This run uses the ASAP7 PDK with modified .lib files. The gates' delay, capacitance and power values were changed, so the results differ from those of the original ASAP7. The other PDK files (.lef, .gds, wire RC) are unchanged.

--- src/rtl/fixed_to_dac_spi.sv ---
// Signed fixed-point samples -> offset-binary 16-bit frames on a write-only SPI DAC (mode 0).
// Optional macro DAC_LDAC_EN adds an active-low LDAC pulse after each frame.
module fixed_to_dac_spi #(
    parameter int         FIXED_WIDTH = 12,
    parameter int         FIFO_DEPTH  = 4,
    parameter int         SCLK_DIV    = 2,
    parameter logic [3:0] CTRL_BITS   = 4'h3
) (
    input  logic                   clk,
    input  logic                   rst_n,
    input  logic                   en,
    input  logic [FIXED_WIDTH-1:0] d,
    output logic                   ready,
    output logic                   overflow,
    output logic                   busy,
    output logic                   dac_sclk,
    output logic                   dac_cs_n,
    output logic                   dac_din
`ifdef DAC_LDAC_EN
    ,
    output logic                   dac_ldac_n
`endif
);
    localparam int FRAME_W = FIXED_WIDTH + 4;
    localparam int AW      = (FIFO_DEPTH > 1) ? $clog2(FIFO_DEPTH) : 1;
    localparam int CW      = $clog2(FIFO_DEPTH + 1);
    localparam int DW      = (SCLK_DIV > 1) ? $clog2(SCLK_DIV) : 1;
    localparam int BW      = $clog2(FRAME_W);
    localparam logic [DW-1:0]          DIV_LAST  = DW'(SCLK_DIV - 1);
    localparam logic [FIXED_WIDTH-1:0] SIGN_FLIP = {1'b1, {(FIXED_WIDTH-1){1'b0}}};

    typedef enum logic [2:0] {
        S_IDLE,
        S_SETUP,
        S_SHIFT,
        S_HOLD,
        S_GAP
`ifdef DAC_LDAC_EN
        ,
        S_LDAC
`endif
    } state_t;

    logic [FIXED_WIDTH-1:0] r_fifo [FIFO_DEPTH];
    logic [AW-1:0]          r_wr_ptr;
    logic [AW-1:0]          r_rd_ptr;
    logic [CW-1:0]          r_count;
    logic                   r_overflow;

    state_t                 r_state;
    logic [DW-1:0]          r_div;
    logic [BW-1:0]          r_bit;
    logic                   r_high;
    logic [FRAME_W-1:0]     r_shift;
    logic                   r_sclk;
    logic                   r_cs_n;
    logic                   r_din;
`ifdef DAC_LDAC_EN
    logic                   r_ldac_n;
`endif

    logic w_full;
    logic w_empty;
    logic w_push;
    logic w_pop;

    assign w_full  = (r_count == CW'(FIFO_DEPTH));
    assign w_empty = (r_count == '0);
    assign w_push  = en && !w_full;
    assign w_pop   = (r_state == S_IDLE) && !w_empty;

    // Samples are stored already converted to offset-binary.
    always_ff @(posedge clk) begin
        if (w_push) begin
            r_fifo[r_wr_ptr] <= d ^ SIGN_FLIP;
        end
    end

    always_ff @(posedge clk) begin
        if (!rst_n) begin
            r_wr_ptr   <= '0;
            r_rd_ptr   <= '0;
            r_count    <= '0;
            r_overflow <= 1'b0;
        end else begin
            if (w_push) r_wr_ptr <= r_wr_ptr + AW'(1);
            if (w_pop)  r_rd_ptr <= r_rd_ptr + AW'(1);
            case ({w_push, w_pop})
                2'b10:   r_count <= r_count + CW'(1);
                2'b01:   r_count <= r_count - CW'(1);
                default: r_count <= r_count;
            endcase
            if (en && w_full) r_overflow <= 1'b1;
        end
    end

    always_ff @(posedge clk) begin
        if (!rst_n) begin
            r_state  <= S_IDLE;
            r_div    <= '0;
            r_bit    <= '0;
            r_high   <= 1'b0;
            r_shift  <= '0;
            r_sclk   <= 1'b0;
            r_cs_n   <= 1'b1;
            r_din    <= 1'b0;
`ifdef DAC_LDAC_EN
            r_ldac_n <= 1'b1;
`endif
        end else begin
            case (r_state)
                S_IDLE: begin
                    if (!w_empty) begin
                        r_shift <= {CTRL_BITS, r_fifo[r_rd_ptr]};
                        r_din   <= CTRL_BITS[3];
                        r_cs_n  <= 1'b0;
                        r_sclk  <= 1'b0;
                        r_div   <= '0;
                        r_state <= S_SETUP;
                    end
                end
                S_SETUP: begin
                    if (r_div == DIV_LAST) begin
                        r_div   <= '0;
                        r_bit   <= BW'(FRAME_W - 1);
                        r_high  <= 1'b0;
                        r_state <= S_SHIFT;
                    end else begin
                        r_div <= r_div + DW'(1);
                    end
                end
                S_SHIFT: begin
                    if (r_div != DIV_LAST) begin
                        r_div <= r_div + DW'(1);
                    end else begin
                        r_div <= '0;
                        if (!r_high) begin
                            r_high <= 1'b1;
                            r_sclk <= 1'b1;
                        end else begin
                            // End of a high phase: next data bit goes out with the falling sclk.
                            r_high <= 1'b0;
                            r_sclk <= 1'b0;
                            if (r_bit == '0) begin
                                r_state <= S_HOLD;
                            end else begin
                                r_bit <= r_bit - BW'(1);
                                r_din <= r_shift[r_bit - BW'(1)];
                            end
                        end
                    end
                end
                S_HOLD: begin
                    if (r_div == DIV_LAST) begin
                        r_div   <= '0;
                        r_cs_n  <= 1'b1;
                        r_din   <= 1'b0;
                        r_state <= S_GAP;
                    end else begin
                        r_div <= r_div + DW'(1);
                    end
                end
                S_GAP: begin
                    if (r_div == DIV_LAST) begin
                        r_div    <= '0;
`ifdef DAC_LDAC_EN
                        r_ldac_n <= 1'b0;
                        r_state  <= S_LDAC;
`else
                        r_state  <= S_IDLE;
`endif
                    end else begin
                        r_div <= r_div + DW'(1);
                    end
                end
`ifdef DAC_LDAC_EN
                S_LDAC: begin
                    if (r_div == DIV_LAST) begin
                        r_div    <= '0;
                        r_ldac_n <= 1'b1;
                        r_state  <= S_IDLE;
                    end else begin
                        r_div <= r_div + DW'(1);
                    end
                end
`endif
                default: r_state <= S_IDLE;
            endcase
        end
    end

    assign ready    = !w_full;
    assign overflow = r_overflow;
    assign busy     = (r_state != S_IDLE) || !w_empty;
    assign dac_sclk = r_sclk;
    assign dac_cs_n = r_cs_n;
    assign dac_din  = r_din;
`ifdef DAC_LDAC_EN
    assign dac_ldac_n = r_ldac_n;
`endif
endmodule

--- config.mk ---
export PLATFORM = asap7
export DESIGN_NAME = fixed_to_dac_spi
export DESIGN_NICKNAME = d
export VERILOG_FILES = /design/src/rtl/fixed_to_dac_spi.sv
export SDC_FILE = /design/constraint.sdc
export NUM_CORES = 1
export LEC_CHECK = 0
export BUFFER_PORTS_ARGS = -buffer_cell BUFx2_ASAP7_75t_R
export CELL_PAD_IN_SITES_DETAIL_PLACEMENT = 0
export CELL_PAD_IN_SITES_GLOBAL_PLACEMENT = 1
export CORE_MARGIN = 1
export CORE_UTILIZATION = 40
export CORNER = WC
export DETAILED_ROUTE_END_ITERATION = 8
export PLACE_DENSITY = 0.79
export SYNTH_ARGS = -nofsm -noshare
export SYNTH_HDL_FRONTEND = slang
export SYNTH_SLANG_ARGS = --single-unit
export WC_NLDM_LIB_FILES = /design/modified/asap7sc7p5t_AO_RVT_SS_nldm_211120.lib /design/modified/asap7sc7p5t_INVBUF_RVT_SS_nldm_220122.lib /design/modified/asap7sc7p5t_OA_RVT_SS_nldm_211120.lib /design/modified/asap7sc7p5t_SIMPLE_RVT_SS_nldm_211120.lib /design/modified/asap7sc7p5t_SEQ_RVT_SS_nldm_220123.lib
--- constraint.sdc ---
# times in ps, capacitances in fF
create_clock -name clk -period 850 [get_ports clk]
set_clock_uncertainty 10 [all_clocks]
set_input_delay 212.5 -clock clk [delete_from_list [all_inputs] [get_ports clk]]
set_output_delay 212.5 -clock clk [all_outputs]
set_load 1 [all_outputs]
--- asap7_excerpts/config.mk ---
# Excerpt of asap7/config.mk
# The design's config.mk overrides what is set with ?=.
export DONT_USE_CELLS          = *x1p*_ASAP7* *xp*_ASAP7*
export DONT_USE_CELLS          += SDF* ICG*
export PLACE_DENSITY ?= 0.60
export MIN_ROUTING_LAYER       ?= M2
export MIN_CLK_ROUTING_LAYER   ?= M4
export MAX_ROUTING_LAYER       ?= M7
--- asap7_excerpts/tech.lef ---
# Excerpt of asap7/lef/asap7_tech_1x_201209.lef
LAYER M1
  TYPE ROUTING ;
  DIRECTION VERTICAL ;
  PITCH 0.036 ;
  WIDTH 0.018 ;
END M1
LAYER M2
  TYPE ROUTING ;
  DIRECTION HORIZONTAL ;
  WIDTH 0.018 ;
  PITCH 0.045 0.036 ;
END M2
LAYER M3
  TYPE ROUTING ;
  DIRECTION VERTICAL ;
  PITCH 0.036 ;
  WIDTH 0.018 ;
END M3
LAYER M4
  TYPE ROUTING ;
  DIRECTION HORIZONTAL ;
  PITCH 0.048 ;
  WIDTH 0.024 ;
END M4
LAYER M5
  TYPE ROUTING ;
  DIRECTION VERTICAL ;
  PITCH 0.048 ;
  WIDTH 0.024 ;
END M5
LAYER M6
  TYPE ROUTING ;
  DIRECTION HORIZONTAL ;
  PITCH 0.064 ;
  WIDTH 0.032 ;
END M6
LAYER M7
  TYPE ROUTING ;
  DIRECTION VERTICAL ;
  PITCH 0.064 ;
  WIDTH 0.032 ;
  TYPE ROUTING ;
  DIRECTION VERTICAL ;
END M7
# Excerpt of asap7/lef/asap7sc7p5t_28_R_1x_220121a.lef
SITE asap7sc7p5t
  CLASS CORE ;
  SIZE 0.054 BY 0.270 ;
END asap7sc7p5t
--- asap7_excerpts/setRC.tcl ---
# Excerpt of asap7/setRC.tcl
# kohm/um and fF/um, for estimates until the routed wires are extracted.
set_layer_rc -layer M2 -resistance 4.62311E-02 -capacitance 1.84542E-01
set_layer_rc -layer M3 -resistance 3.63251E-02 -capacitance 1.53955E-01
set_layer_rc -layer M4 -resistance 2.03083E-02 -capacitance 1.89434E-01
set_layer_rc -layer M5 -resistance 1.93005E-02 -capacitance 1.71593E-01
set_layer_rc -layer M6 -resistance 1.18619E-02 -capacitance 1.76146E-01
set_layer_rc -layer M7 -resistance 1.25311E-02 -capacitance 1.47030E-01
set_wire_rc -signal -resistance 3.23151E-02 -capacitance 1.73323E-01
set_wire_rc -clock -resistance 5.13971E-02 -capacitance 1.44549E-01
--- asap7_excerpts/modified/cells.lib ---
/* modified .lib: these are not the original PDK's values */
/* An excerpt, not the whole library; the values are the modified ones that the flow read. It holds,
   for a selection of cell families, the type with the most instances after synthesis. It also
   covers part of the worst setup path after synthesis. Some of that path's arcs have their delay
   table, with only the index points near the path's slews and loads. Of an arc's conditions, only
   those that set its delay on the path are kept. Further tables are examples, with their first few
   index points only. Units and nominal conditions, the same in each file, are given once. Other
   cells, attributes and tables are omitted. */
/* /design/modified/asap7sc7p5t_AO_RVT_SS_nldm_211120.lib (modified) */
library (asap7sc7p5t_AO_RVT_SS_nldm_211120) {
  delay_model : table_lookup;
  capacitive_load_unit (1,ff);
  leakage_power_unit : "1pW";
  time_unit : "1ps";
  voltage_unit : "1V";
  input_threshold_pct_fall : 50;
  input_threshold_pct_rise : 50;
  nom_voltage : 0.63;
  output_threshold_pct_fall : 50;
  output_threshold_pct_rise : 50;
  slew_lower_threshold_pct_fall : 10;
  slew_lower_threshold_pct_rise : 10;
  slew_upper_threshold_pct_fall : 90;
  slew_upper_threshold_pct_rise : 90;
  lu_table_template (delay_template_7x7_x1) {
    variable_1 : input_net_transition;
    variable_2 : total_output_net_capacitance;
  }
  cell (AO21x1_ASAP7_75t_R) {
    area : 0.08748;
    leakage_power () {
      value : 1579.61;
    }
    pin (Y) {
      direction : output;
      function : "(A1 * A2) + (B)";
      timing () {
        related_pin : "A1";
        timing_sense : positive_unate;
        timing_type : combinational;
        cell_rise (delay_template_7x7_x1) {
          index_1 ("5, 10, 20");
          index_2 ("0.72, 1.44");
          values ( \
            "21.0961, 25.5853", \
            "22.1757, 26.6675", \
            "24.2637, 28.7262" \
          );
        }
      }
    }
    pin (A1) {
      direction : input;
      capacitance : 0.535086;
    }
    pin (A2) {
      direction : input;
      capacitance : 0.549382;
    }
    pin (B) {
      direction : input;
      capacitance : 0.550307;
    }
  }
}
/* /design/modified/asap7sc7p5t_INVBUF_RVT_SS_nldm_220122.lib (modified) */
library (asap7sc7p5t_INVBUF_RVT_SS_nldm_211120) {
  lu_table_template (delay_template_7x7_x1) {
    variable_1 : input_net_transition;
    variable_2 : total_output_net_capacitance;
  }
  cell (BUFx2_ASAP7_75t_R) {
    area : 0.0729;
    leakage_power () {
      value : 2395.09;
    }
    pin (Y) {
      direction : output;
      function : "A";
      timing () {
        related_pin : "A";
        timing_sense : positive_unate;
        timing_type : combinational;
        cell_rise (delay_template_7x7_x1) {
          index_1 ("5, 10");
          index_2 ("2.88, 5.76, 11.52");
          values ( \
            "43.6661, 57.8671, 85.3297", \
            "46.4896, 60.5446, 88.1272" \
          );
        }
      }
    }
    pin (A) {
      direction : input;
      capacitance : 0.420395;
    }
  }
  cell (INVx1_ASAP7_75t_R) {
    area : 0.04374;
    leakage_power () {
      value : 615.227;
    }
    pin (Y) {
      direction : output;
      function : "!A";
      timing () {
        related_pin : "A";
        timing_sense : negative_unate;
        timing_type : combinational;
        cell_rise (delay_template_7x7_x1) {
          index_1 ("5, 10");
          index_2 ("0.72, 1.44, 2.88");
          values ( \
            "8.94243, 13.161, 21.4908", \
            "10.535, 14.7826, 23.122" \
          );
        }
      }
    }
    pin (A) {
      direction : input;
      capacitance : 0.578766;
    }
  }
}
/* /design/modified/asap7sc7p5t_OA_RVT_SS_nldm_211120.lib (modified) */
library (asap7sc7p5t_OA_RVT_SS_nldm_211120) {
  lu_table_template (delay_template_7x7_x1) {
    variable_1 : input_net_transition;
    variable_2 : total_output_net_capacitance;
  }
  power_lut_template (power_template_7x7_x1) {
    variable_1 : input_transition_time;
    variable_2 : total_output_net_capacitance;
  }
  cell (OA211x2_ASAP7_75t_R) {
    area : 0.11664;
    leakage_power () {
      value : 2603.88;
    }
    pin (Y) {
      direction : output;
      function : "(A1 * B * C) + (A2 * B * C)";
      internal_power () {
        related_pin : "C";
        when : "(!A1 * A2 * B)";
        rise_power (power_template_7x7_x1) {
          index_1 ("5, 10");
          index_2 ("1.44, 2.88");
          values ( \
            "0.151414, 0.155382", \
            "0.150702, 0.154682" \
          );
        }
      }
    }
    pin (A1) {
      direction : input;
      capacitance : 0.515871;
    }
    pin (A2) {
      direction : input;
      capacitance : 0.548799;
    }
    pin (B) {
      direction : input;
      capacitance : 0.416034;
    }
    pin (C) {
      direction : input;
      capacitance : 0.427678;
    }
  }
  cell (OA21x2_ASAP7_75t_R) {
    area : 0.10206;
    pin (Y) {
      direction : output;
      function : "(A1 * B) + (A2 * B)";
      timing () {
        related_pin : "B";
        timing_sense : positive_unate;
        timing_type : combinational;
        when : "(A1 * !A2)";
        cell_rise (delay_template_7x7_x1) {
          index_1 ("20, 40, 80");
          index_2 ("1.44, 2.88");
          values ( \
            "57.4379, 66.8818", \
            "65.5056, 74.944", \
            "78.9598, 88.6733" \
          );
        }
      }
    }
    pin (A1) {
      direction : input;
      capacitance : 0.584826;
    }
    pin (A2) {
      direction : input;
      capacitance : 0.618933;
    }
    pin (B) {
      direction : input;
      capacitance : 0.606033;
    }
  }
}
/* /design/modified/asap7sc7p5t_SIMPLE_RVT_SS_nldm_211120.lib (modified) */
library (asap7sc7p5t_SIMPLE_RVT_SS_nldm_211120) {
  lu_table_template (delay_template_7x7_x1) {
    variable_1 : input_net_transition;
    variable_2 : total_output_net_capacitance;
  }
  power_lut_template (power_template_7x7_x1) {
    variable_1 : input_transition_time;
    variable_2 : total_output_net_capacitance;
  }
  cell (AND4x1_ASAP7_75t_R) {
    area : 0.10206;
    leakage_power () {
      value : 1964.43;
    }
    pin (Y) {
      direction : output;
      function : "(A * B * C * D)";
      timing () {
        related_pin : "A";
        timing_sense : positive_unate;
        timing_type : combinational;
        cell_rise (delay_template_7x7_x1) {
          index_1 ("5, 10, 20");
          index_2 ("0.72, 1.44, 2.88");
          values ( \
            "63.0841, 73.5725, 91.3709", \
            "64.7561, 75.2071, 92.8727", \
            "68.5346, 78.9948, 96.6848" \
          );
        }
      }
    }
    pin (A) {
      direction : input;
      capacitance : 0.564122;
    }
    pin (B) {
      direction : input;
      capacitance : 0.52116;
    }
    pin (C) {
      direction : input;
      capacitance : 0.517455;
    }
    pin (D) {
      direction : input;
      capacitance : 0.537011;
    }
  }
  cell (NAND2x1_ASAP7_75t_R) {
    area : 0.08748;
    leakage_power () {
      value : 642.537;
    }
    pin (Y) {
      direction : output;
      function : "(!A) + (!B)";
      timing () {
        related_pin : "B";
        timing_sense : negative_unate;
        timing_type : combinational;
        cell_rise (delay_template_7x7_x1) {
          index_1 ("40, 80, 160");
          index_2 ("0.72, 1.44");
          values ( \
            "33.0409, 42.0244", \
            "44.0055, 56.2164", \
            "59.0188, 75.8983" \
          );
        }
      }
      internal_power () {
        related_pin : "B";
        rise_power (power_template_7x7_x1) {
          index_1 ("5, 10");
          index_2 ("0.72, 1.44");
          values ( \
            "0.168769, 0.174048", \
            "0.161838, 0.168448" \
          );
        }
      }
    }
    pin (A) {
      direction : input;
      capacitance : 1.01739;
    }
    pin (B) {
      direction : input;
      capacitance : 1.01689;
    }
  }
  cell (NOR2x1_ASAP7_75t_R) {
    area : 0.08748;
    leakage_power () {
      value : 1000.87;
    }
    pin (Y) {
      direction : output;
      function : "(!A * !B)";
      timing () {
        related_pin : "A";
        timing_sense : negative_unate;
        timing_type : combinational;
        cell_rise (delay_template_7x7_x1) {
          index_1 ("5, 10, 20");
          index_2 ("0.72, 1.44, 2.88");
          values ( \
            "20.2198, 26.9625, 40.3006", \
            "22.5864, 29.379, 42.772", \
            "26.6832, 33.5266, 47.001" \
          );
        }
      }
    }
    pin (A) {
      direction : input;
      capacitance : 0.770968;
    }
    pin (B) {
      direction : input;
      capacitance : 0.783636;
    }
  }
  cell (OR3x1_ASAP7_75t_R) {
    area : 0.08748;
    leakage_power () {
      value : 937.357;
    }
    pin (Y) {
      direction : output;
      function : "(A) + (B) + (C)";
      timing () {
        related_pin : "C";
        timing_sense : positive_unate;
        timing_type : combinational;
        cell_fall (delay_template_7x7_x1) {
          index_1 ("40, 80");
          index_2 ("0.72, 1.44, 2.88");
          values ( \
            "80.9376, 89.871, 104.447", \
            "90.4958, 99.7786, 114.709" \
          );
        }
      }
    }
    pin (A) {
      direction : input;
      capacitance : 0.510736;
    }
    pin (B) {
      direction : input;
      capacitance : 0.47514;
    }
    pin (C) {
      direction : input;
      capacitance : 0.475624;
    }
  }
  cell (XNOR2x2_ASAP7_75t_R) {
    area : 0.16038;
    leakage_power () {
      value : 2787.97;
    }
    pin (Y) {
      direction : output;
      function : "(A * B) + (!A * !B)";
      timing () {
        related_pin : "A";
        timing_sense : positive_unate;
        timing_type : combinational;
        when : "B";
        cell_rise (delay_template_7x7_x1) {
          index_1 ("5, 10");
          index_2 ("1.44, 2.88");
          values ( \
            "44.794, 53.0607", \
            "46.653, 54.9227" \
          );
        }
      }
    }
    pin (A) {
      direction : input;
      capacitance : 0.929257;
    }
    pin (B) {
      direction : input;
      capacitance : 0.884555;
    }
  }
}
/* /design/modified/asap7sc7p5t_SEQ_RVT_SS_nldm_220123.lib (modified) */
library (asap7sc7p5t_SEQ_RVT_SS_nldm_220123) {
  lu_table_template (delay_template_7x7) {
    variable_1 : input_net_transition;
    variable_2 : total_output_net_capacitance;
  }
  power_lut_template (passive_power_template_7x1) {
    variable_1 : input_transition_time;
  }
  cell (DFFHQNx1_ASAP7_75t_R) {
    area : 0.2916;
    leakage_power () {
      value : 4092.71;
    }
    pin (QN) {
      direction : output;
      function : "IQN";
      timing () {
        related_pin : "CLK";
        timing_sense : non_unate;
        timing_type : rising_edge;
        cell_rise (delay_template_7x7) {
          index_1 ("5, 10, 20");
          index_2 ("0.72, 1.44, 2.88");
          values ( \
            "110.919, 123.221, 143.365", \
            "113.828, 126.122, 146.276", \
            "119.753, 132.039, 152.185" \
          );
        }
      }
    }
    pin (CLK) {
      direction : input;
      capacitance : 0.35731;
      internal_power () {
        when : "(!D * !QN)";
        fall_power (passive_power_template_7x1) {
          index_1 ("5, 10, 20");
          values ( \
            "0.600232, 0.597435, 0.591986" \
          );
        }
      }
    }
    pin (D) {
      direction : input;
      capacitance : 0.419781;
    }
    ff (IQN,IQNN) {
      clocked_on : "CLK";
      next_state : "!D";
    }
  }
}
The following results are with the modified .lib, not the original.
; ---- Word level (Yosys, flattened, before mapping)
; Memory sizes are Yosys's and may differ from the RTL's. A register that Yosys moved wholly into a read port is not among the register bits.
; Index checks and enable logic that the tools add are counted.
; Widths: inputs -> output; s select.
[classes]
addsub = 6
multipliers = 0
div_mod_pow = 0
order_cmp = 1
eq_ne = 15
shift = 0
muxes = 32
bitwise_logic = 2
reduce_logical = 26
[ops]
columns = operator, count
row1 = $mux 3, 7
row2 = $mux 4, 4
row3 = $ne 2x2->1 const B, 8
row4 = $pmux 3 s5, 1
row5 = $mux 1, 12
row6 = $reduce_bool 2->1, 5
row7 = $reduce_and 3->1, 3
row8 = $pmux 1 s2, 4
row9 = $pmux 4 s2, 1
row10 = $reduce_and 7->1, 1
row11 = $eq 3x2->1 const B, 2
row12 = $eq 3x3->1 const B, 2
row13 = $logic_not 3->1, 2
row14 = $pmux 3 s2, 1
row15 = $reduce_and 6->1, 1
row16 = $reduce_bool 3->1, 2
row17 = $lt 4x5->1 const B, 1
row18 = $reduce_and 5->1, 1
row19 = $add 2x1->2 const B, 2
row20 = $bmux 1 s4, 1
row21 = $logic_not 4->1, 1
row22 = $reduce_and 2->1, 2
row23 = $reduce_or 4->1, 1
row24 = $sub 4x1->4 const B, 1
row25 = other kinds (11), 16
[word_totals]
reg_bits = 33
latch_bits = 0
mem_bits_rw = 48
romBits = 0
out_inout_bits = 6
wordCells = 95
n_memories = 1
[mem_list]
columns = memory, words, word_bits, rd, rd_clocked_by_memory_dff, write_ports, line_no
row1 = r_fifo, 4, 12, 1, 1, 1, 44  ; logic [FIXED_WIDTH-1:0] r_fifo [FIFO_DEPTH];

; ---- Depth between registers and ports, before layout
[logic_depth]
depth_word = 7
ltp_mapped = 8
ltp_nobuf = 5

; ---- Worst setup path before layout
; No wires, ideal clock.
[synth_timing]
path_type = input to register
from = in en
to = mem r_fifo[0][10]
setup_time_ps = 48.3
t_arrival_ps = 631.2
required_ps = 791.7
path_slack_ps = 160.5
path_stages = 7
n_path_buf = 3
path_cell_list = BUFx2 > OAI21x1 > OR3x1 > BUFx2 > BUFx3 > NAND2x1 > OA21x2
[synth_between]
elab_chain_cells = 3
[synth_lines]
columns = item, line_no
row1 = from (decl), 11  ; input logic en,
row2 = $logic_and 1x1->1, 69  ; assign w_push = en && !w_full;
row3 = $mux 1, 74  ; if (w_push) begin
row4 = $mux 1 (not written as such), 75  ; r_fifo[r_wr_ptr] <= d ^ SIGN_FLIP;
row5 = to (decl), 44
; No other way between the ends.

; ---- Worst setup path in the final report
[layout_timing]
from = reg r_state[1]
to = out busy
[layout_between]
elab_chain_cells = 2
[layout_lines]
columns = item, line_no
row1 = from (decl), 50  ; state_t r_state;
row2 = from (signal assigned), 99  ; r_state <= S_IDLE;
row3 = from (signal assigned), 119  ; r_state <= S_SETUP;
row4 = from (signal assigned), 127  ; r_state <= S_SHIFT;
row5 = $reduce_bool 3->1, 194  ; assign busy = (r_state != S_IDLE) || !w_empty;
row6 = $logic_or 1x1->1, 194
row7 = to (decl), 15  ; output logic busy,
; No other way between the ends.

; ---- The excerpt's cells in the synthesized netlist
[synth_cell_usage]
columns = cell_type, count, area_um2
row1 = DFFHQNx1, 81, 23.620
row2 = INVx1, 61, 2.668
row3 = NAND2x1, 53, 4.636
row4 = OA211x2, 47, 5.482
row5 = AO21x1, 45, 3.937
row6 = OA21x2, 26, 2.654
row7 = NOR2x1, 26, 2.274
row8 = BUFx2, 25, 1.822
row9 = OR3x1, 24, 2.100
row10 = AND4x1, 15, 1.531
row11 = XNOR2x2, 9, 1.443
row12 = types not in the excerpt (20), 55, 5.949
row13 = total, 467, 58.116

; ---- Cell delays on the worst setup path before layout
; No wires, ideal clock.
[synth_path_start]
path_type = input to register
input_arrival_ps = 212.5
[synth_path_arcs]
columns = cell_type, arc, edges, input_slew_ps, fanout, load_fF, cell_delay_ps
row1 = BUFx2, A->Y, rise->rise, 0.0, 6, 4.03, 46.6
row2 = OAI21x1, B->Y, rise->fall, 50.6, 3, 1.50, 45.9
row3 = OR3x1, C->Y, fall->fall, 56.5, 1, 0.42, 81.1
row4 = BUFx2, A->Y, fall->fall, 26.7, 6, 4.98, 67.2
row5 = BUFx3, A->Y, fall->fall, 46.8, 10, 9.37, 79.8
row6 = NAND2x1, B->Y, fall->rise, 56.5, 1, 0.61, 35.9
row7 = OA21x2, B->Y, rise->rise, 50.4, 1, 0.42, 62.3
[synth_capture]
t_arrival_ps = 631.2
required_ps = 791.7
path_slack_ps = 160.5

The following results are with the modified .lib, not the original.
==> results.txt <==
Max Slew Vio Count - 0
Area of the placeable core - 142.4 um^2
Total power - 0.3931 mW
Highest Clock Rate - 1.219 GHz
Global route total overflow - 0
Number of buffers inserted by port buffering - 20
Cell types with the largest area share after synthesis - DFFHQNx1_ASAP7_75t_R (41%), OA211x2_ASAP7_75t_R (9.4%), NAND2x1_ASAP7_75t_R (8.0%)
Post-cts resize count - 2
Worst hold slack after final layout - 88.35 ps
Fraction of final layout cells sized beyond drive strength 1 - 31.66%
Library cells used by synthesis - 31
First-iteration detailed-routing DRC count - 125
Die Outline Area - 197.5 um^2
Root cell of the clock tree - BUFx4_ASAP7_75t_R
H-Tree Level Count - 3
Worst voltage drop across the vdd grid - 1.517 mV
Async set-or-reset flop fraction in the synthesized netlist - 0%
Number of core rows - 44
Cell count of the worst reg-to-reg path - 4
Warnings, synthesis - 1
Buffers from clock root to sink, at most - 2
Leakage component of the power - 814.9 nW
Initial core utilization - 40.81%
Number of hold-slack violations in the final timing report - 0
Vias per cell - 6.874
Post-Synthesis Cells - 467
Headroom to the max-slew limit - 18.56%
Fillcell total - 727
Number of cells traversed by the worst hold path - 2
Number of antenna-violating nets in the routed design - 0
Clk sink count - 81
Post-route minimum period - 820.4 ps
Average cell area after synthesis - 0.1244 um^2
Worst Hold Class - input pin to flop
#FFs+latches synth - 81
Final GP Congestion - 0.5051
Clock latency of the later-clocked register in the worst-skew pair - 139 ps
DR WL/cell - 1.717 um
Number of vias in the routed layout - 3884
Worst-path fanout max - 13
Register area share after synthesis - 40.64%
Number of top-level pins - 21
Total number of nets in the final design - 488
HPWL after detailed placement - 660.7 um
Netlist area before placement - 58.12 um^2
Post-CTS Setup Inserts - 0
Total routing resource utilization after global routing - 6.413%
Max_cap viols - 0
Clock tree from TritonCTS - built
Pin count of the biggest net entering global routing - 35
Drt first pass iters - 4
Pre-CTS setup slack - 127.2 ps
Total Routed Length - 970 um
Pwr dens - 6366 mW/mm^2
Final number of setup-violating endpoints - 0
Sum of negative setup slack - 0 ps
Required time of the critical path - 628 ps
Period Utilization, post-route - 96.52%
Global-route wire length before repair - 1629 um
Sort of element at the start of the critical path - flop
Area fraction of the dominant cell type after synthesis - 40.64%
Critical path class - flop to output port
Die outline height - 14.05 um
Worst-margin pin slew - 260.6 ps
Dominant synthesized flop cell - DFFHQNx1_ASAP7_75t_R
Die Width - 14.05 um
Clock transition at the registers of the reported paths - 51 ps
Worst Path Arrival - 598 ps
Nets in the synthesized netlist - 482
Post-CTS Hold Fix Bufs - 0
Via count of the first global-routing pass - 3633
Ant. Diodes - 0
Detailed-route DRC error count - 0
Setup ws final - 29.62 ps
Synth-to-Final Area Change - 6.272%
Core utilization of the finished layout - 43.37%
Kind of capture point of the worst setup path - output port
Cell taking the most area after synthesis - DFFHQNx1_ASAP7_75t_R
Num CTS Buffers - 9
Result of the run - complete, no violations
RSZ-0062 raised after global routing - false
placed cells by master (no fill, tap or decap), types with 2 or more instances in the layout:
master / count
AND2x2_ASAP7_75t_R: 11
AND3x1_ASAP7_75t_R: 7
AND3x2_ASAP7_75t_R: 3
AND4x1_ASAP7_75t_R: 15
AND5x1_ASAP7_75t_R: 2
AO21x1_ASAP7_75t_R: 45
AOI21x1_ASAP7_75t_R: 3
BUFx2_ASAP7_75t_R: 21
BUFx3_ASAP7_75t_R: 7
BUFx4_ASAP7_75t_R: 9
BUFx6f_ASAP7_75t_R: 2
DFFHQNx1_ASAP7_75t_R: 77
DFFHQNx2_ASAP7_75t_R: 3
INVx1_ASAP7_75t_R: 61
NAND2x1_ASAP7_75t_R: 53
NAND3x1_ASAP7_75t_R: 2
NOR2x1_ASAP7_75t_R: 26
OA211x2_ASAP7_75t_R: 47
OA21x2_ASAP7_75t_R: 26
OAI21x1_ASAP7_75t_R: 3
OR2x2_ASAP7_75t_R: 4
OR3x1_ASAP7_75t_R: 24
OR4x1_ASAP7_75t_R: 2
OR5x1_ASAP7_75t_R: 2
XNOR2x2_ASAP7_75t_R: 9
area by class of cell:
cell class,instances,area [um^2],area share (%)
repair buffers,29,2.362,3.824
clock buffers,11,1.166,1.889
flip-flops and latches,81,23.69,38.36
multi-input cells,291,28.99,46.93
inverters,61,2.668,4.320
clock inverters,4,0.3208,0.5194
well taps,88,2.566,4.155
state kept, by name, summed over array words and instances (netlist names):
| register | count |
|---|---|
| dac_din | 1 |
| r_rd_ptr | 2 |
| r_div | 1 |
| dac_cs_n | 1 |
| dac_sclk | 1 |
| overflow | 1 |
| r_bit | 4 |
| r_shift | 13 |
| r_high | 1 |
| r_count | 3 |
| r_wr_ptr | 2 |
| r_state | 3 |
| r_fifo | 48 |
worst max-delay path, cell delays in order, from the launching register on:
cell                  delay [ps]
DFFHQNx2_ASAP7_75t_R         231
AND3x1_ASAP7_75t_R           111
NAND2x1_ASAP7_75t_R           55
BUFx2_ASAP7_75t_R             60
per-stage QoR:
step / cell area (um^2) / cells
after CTS: 61.76 / 565
after floorplan: 58.12 / 467
after global placement: 60.24 / 550
final: 61.76 / 565
after detailed placement: 60.24 / 550
after global routing: 61.76 / 565
where the power goes:
part           leakage, nW  internal [mW]  total [mW]  switching [mW]
Clock                 28.6         0.0194      0.0456          0.0261
Sequential             310          0.184       0.206          0.0214
Combinational          477         0.0806       0.142          0.0605
Total                  815          0.284       0.393           0.108
cell usage after synthesis, types with 4 or more instances:
cell type             count
OA211x2_ASAP7_75t_R      47
INVx1_ASAP7_75t_R        61
NAND2x1_ASAP7_75t_R      53
AND2x2_ASAP7_75t_R       11
AND3x1_ASAP7_75t_R        7
OR2x2_ASAP7_75t_R         4
AND4x1_ASAP7_75t_R       15
NOR2x1_ASAP7_75t_R       26
AO21x1_ASAP7_75t_R       45
OR3x1_ASAP7_75t_R        24
XNOR2x2_ASAP7_75t_R       9
OA21x2_ASAP7_75t_R       26
BUFx3_ASAP7_75t_R         7
BUFx2_ASAP7_75t_R        25
DFFHQNx1_ASAP7_75t_R     81
cells by family after synthesis:
group,after synthesis,synth area share [%]
AOI/OAI and AO/OA,128,22.98
xor gates and xnor gates,10,2.760
buffers and inverters,95,9.483
DFF,81,40.64
and+or+nand+nor,153,24.13
layer usage:
metal | share of wire, % | global-route usage (%) | wire length [um] | up-vias
M2 | 43 | 14.07 | 416 | 2121
M1 | - | - | - | 1585
M6 | 0 | 0 | 0 | 0
M5 | 2.0 | 1.732 | 19 | 0
M4 | 6.7 | 2.469 | 65 | 20
M3 | 48 | 12.96 | 469 | 158
M7 | 0 | 0 | 0 | -
worst paths after layout:
check                           slack [ps]       endpoint       start
worst max-delay path                    30           busy  r_state[1]
worst min-delay path                    88   r_fifo[1][9]        d[9]
worst max register to register         120  r_fifo[2][11]  r_count[1]
worst min register to register         106       overflow    overflow
Power figures use the tool's default switching activity.
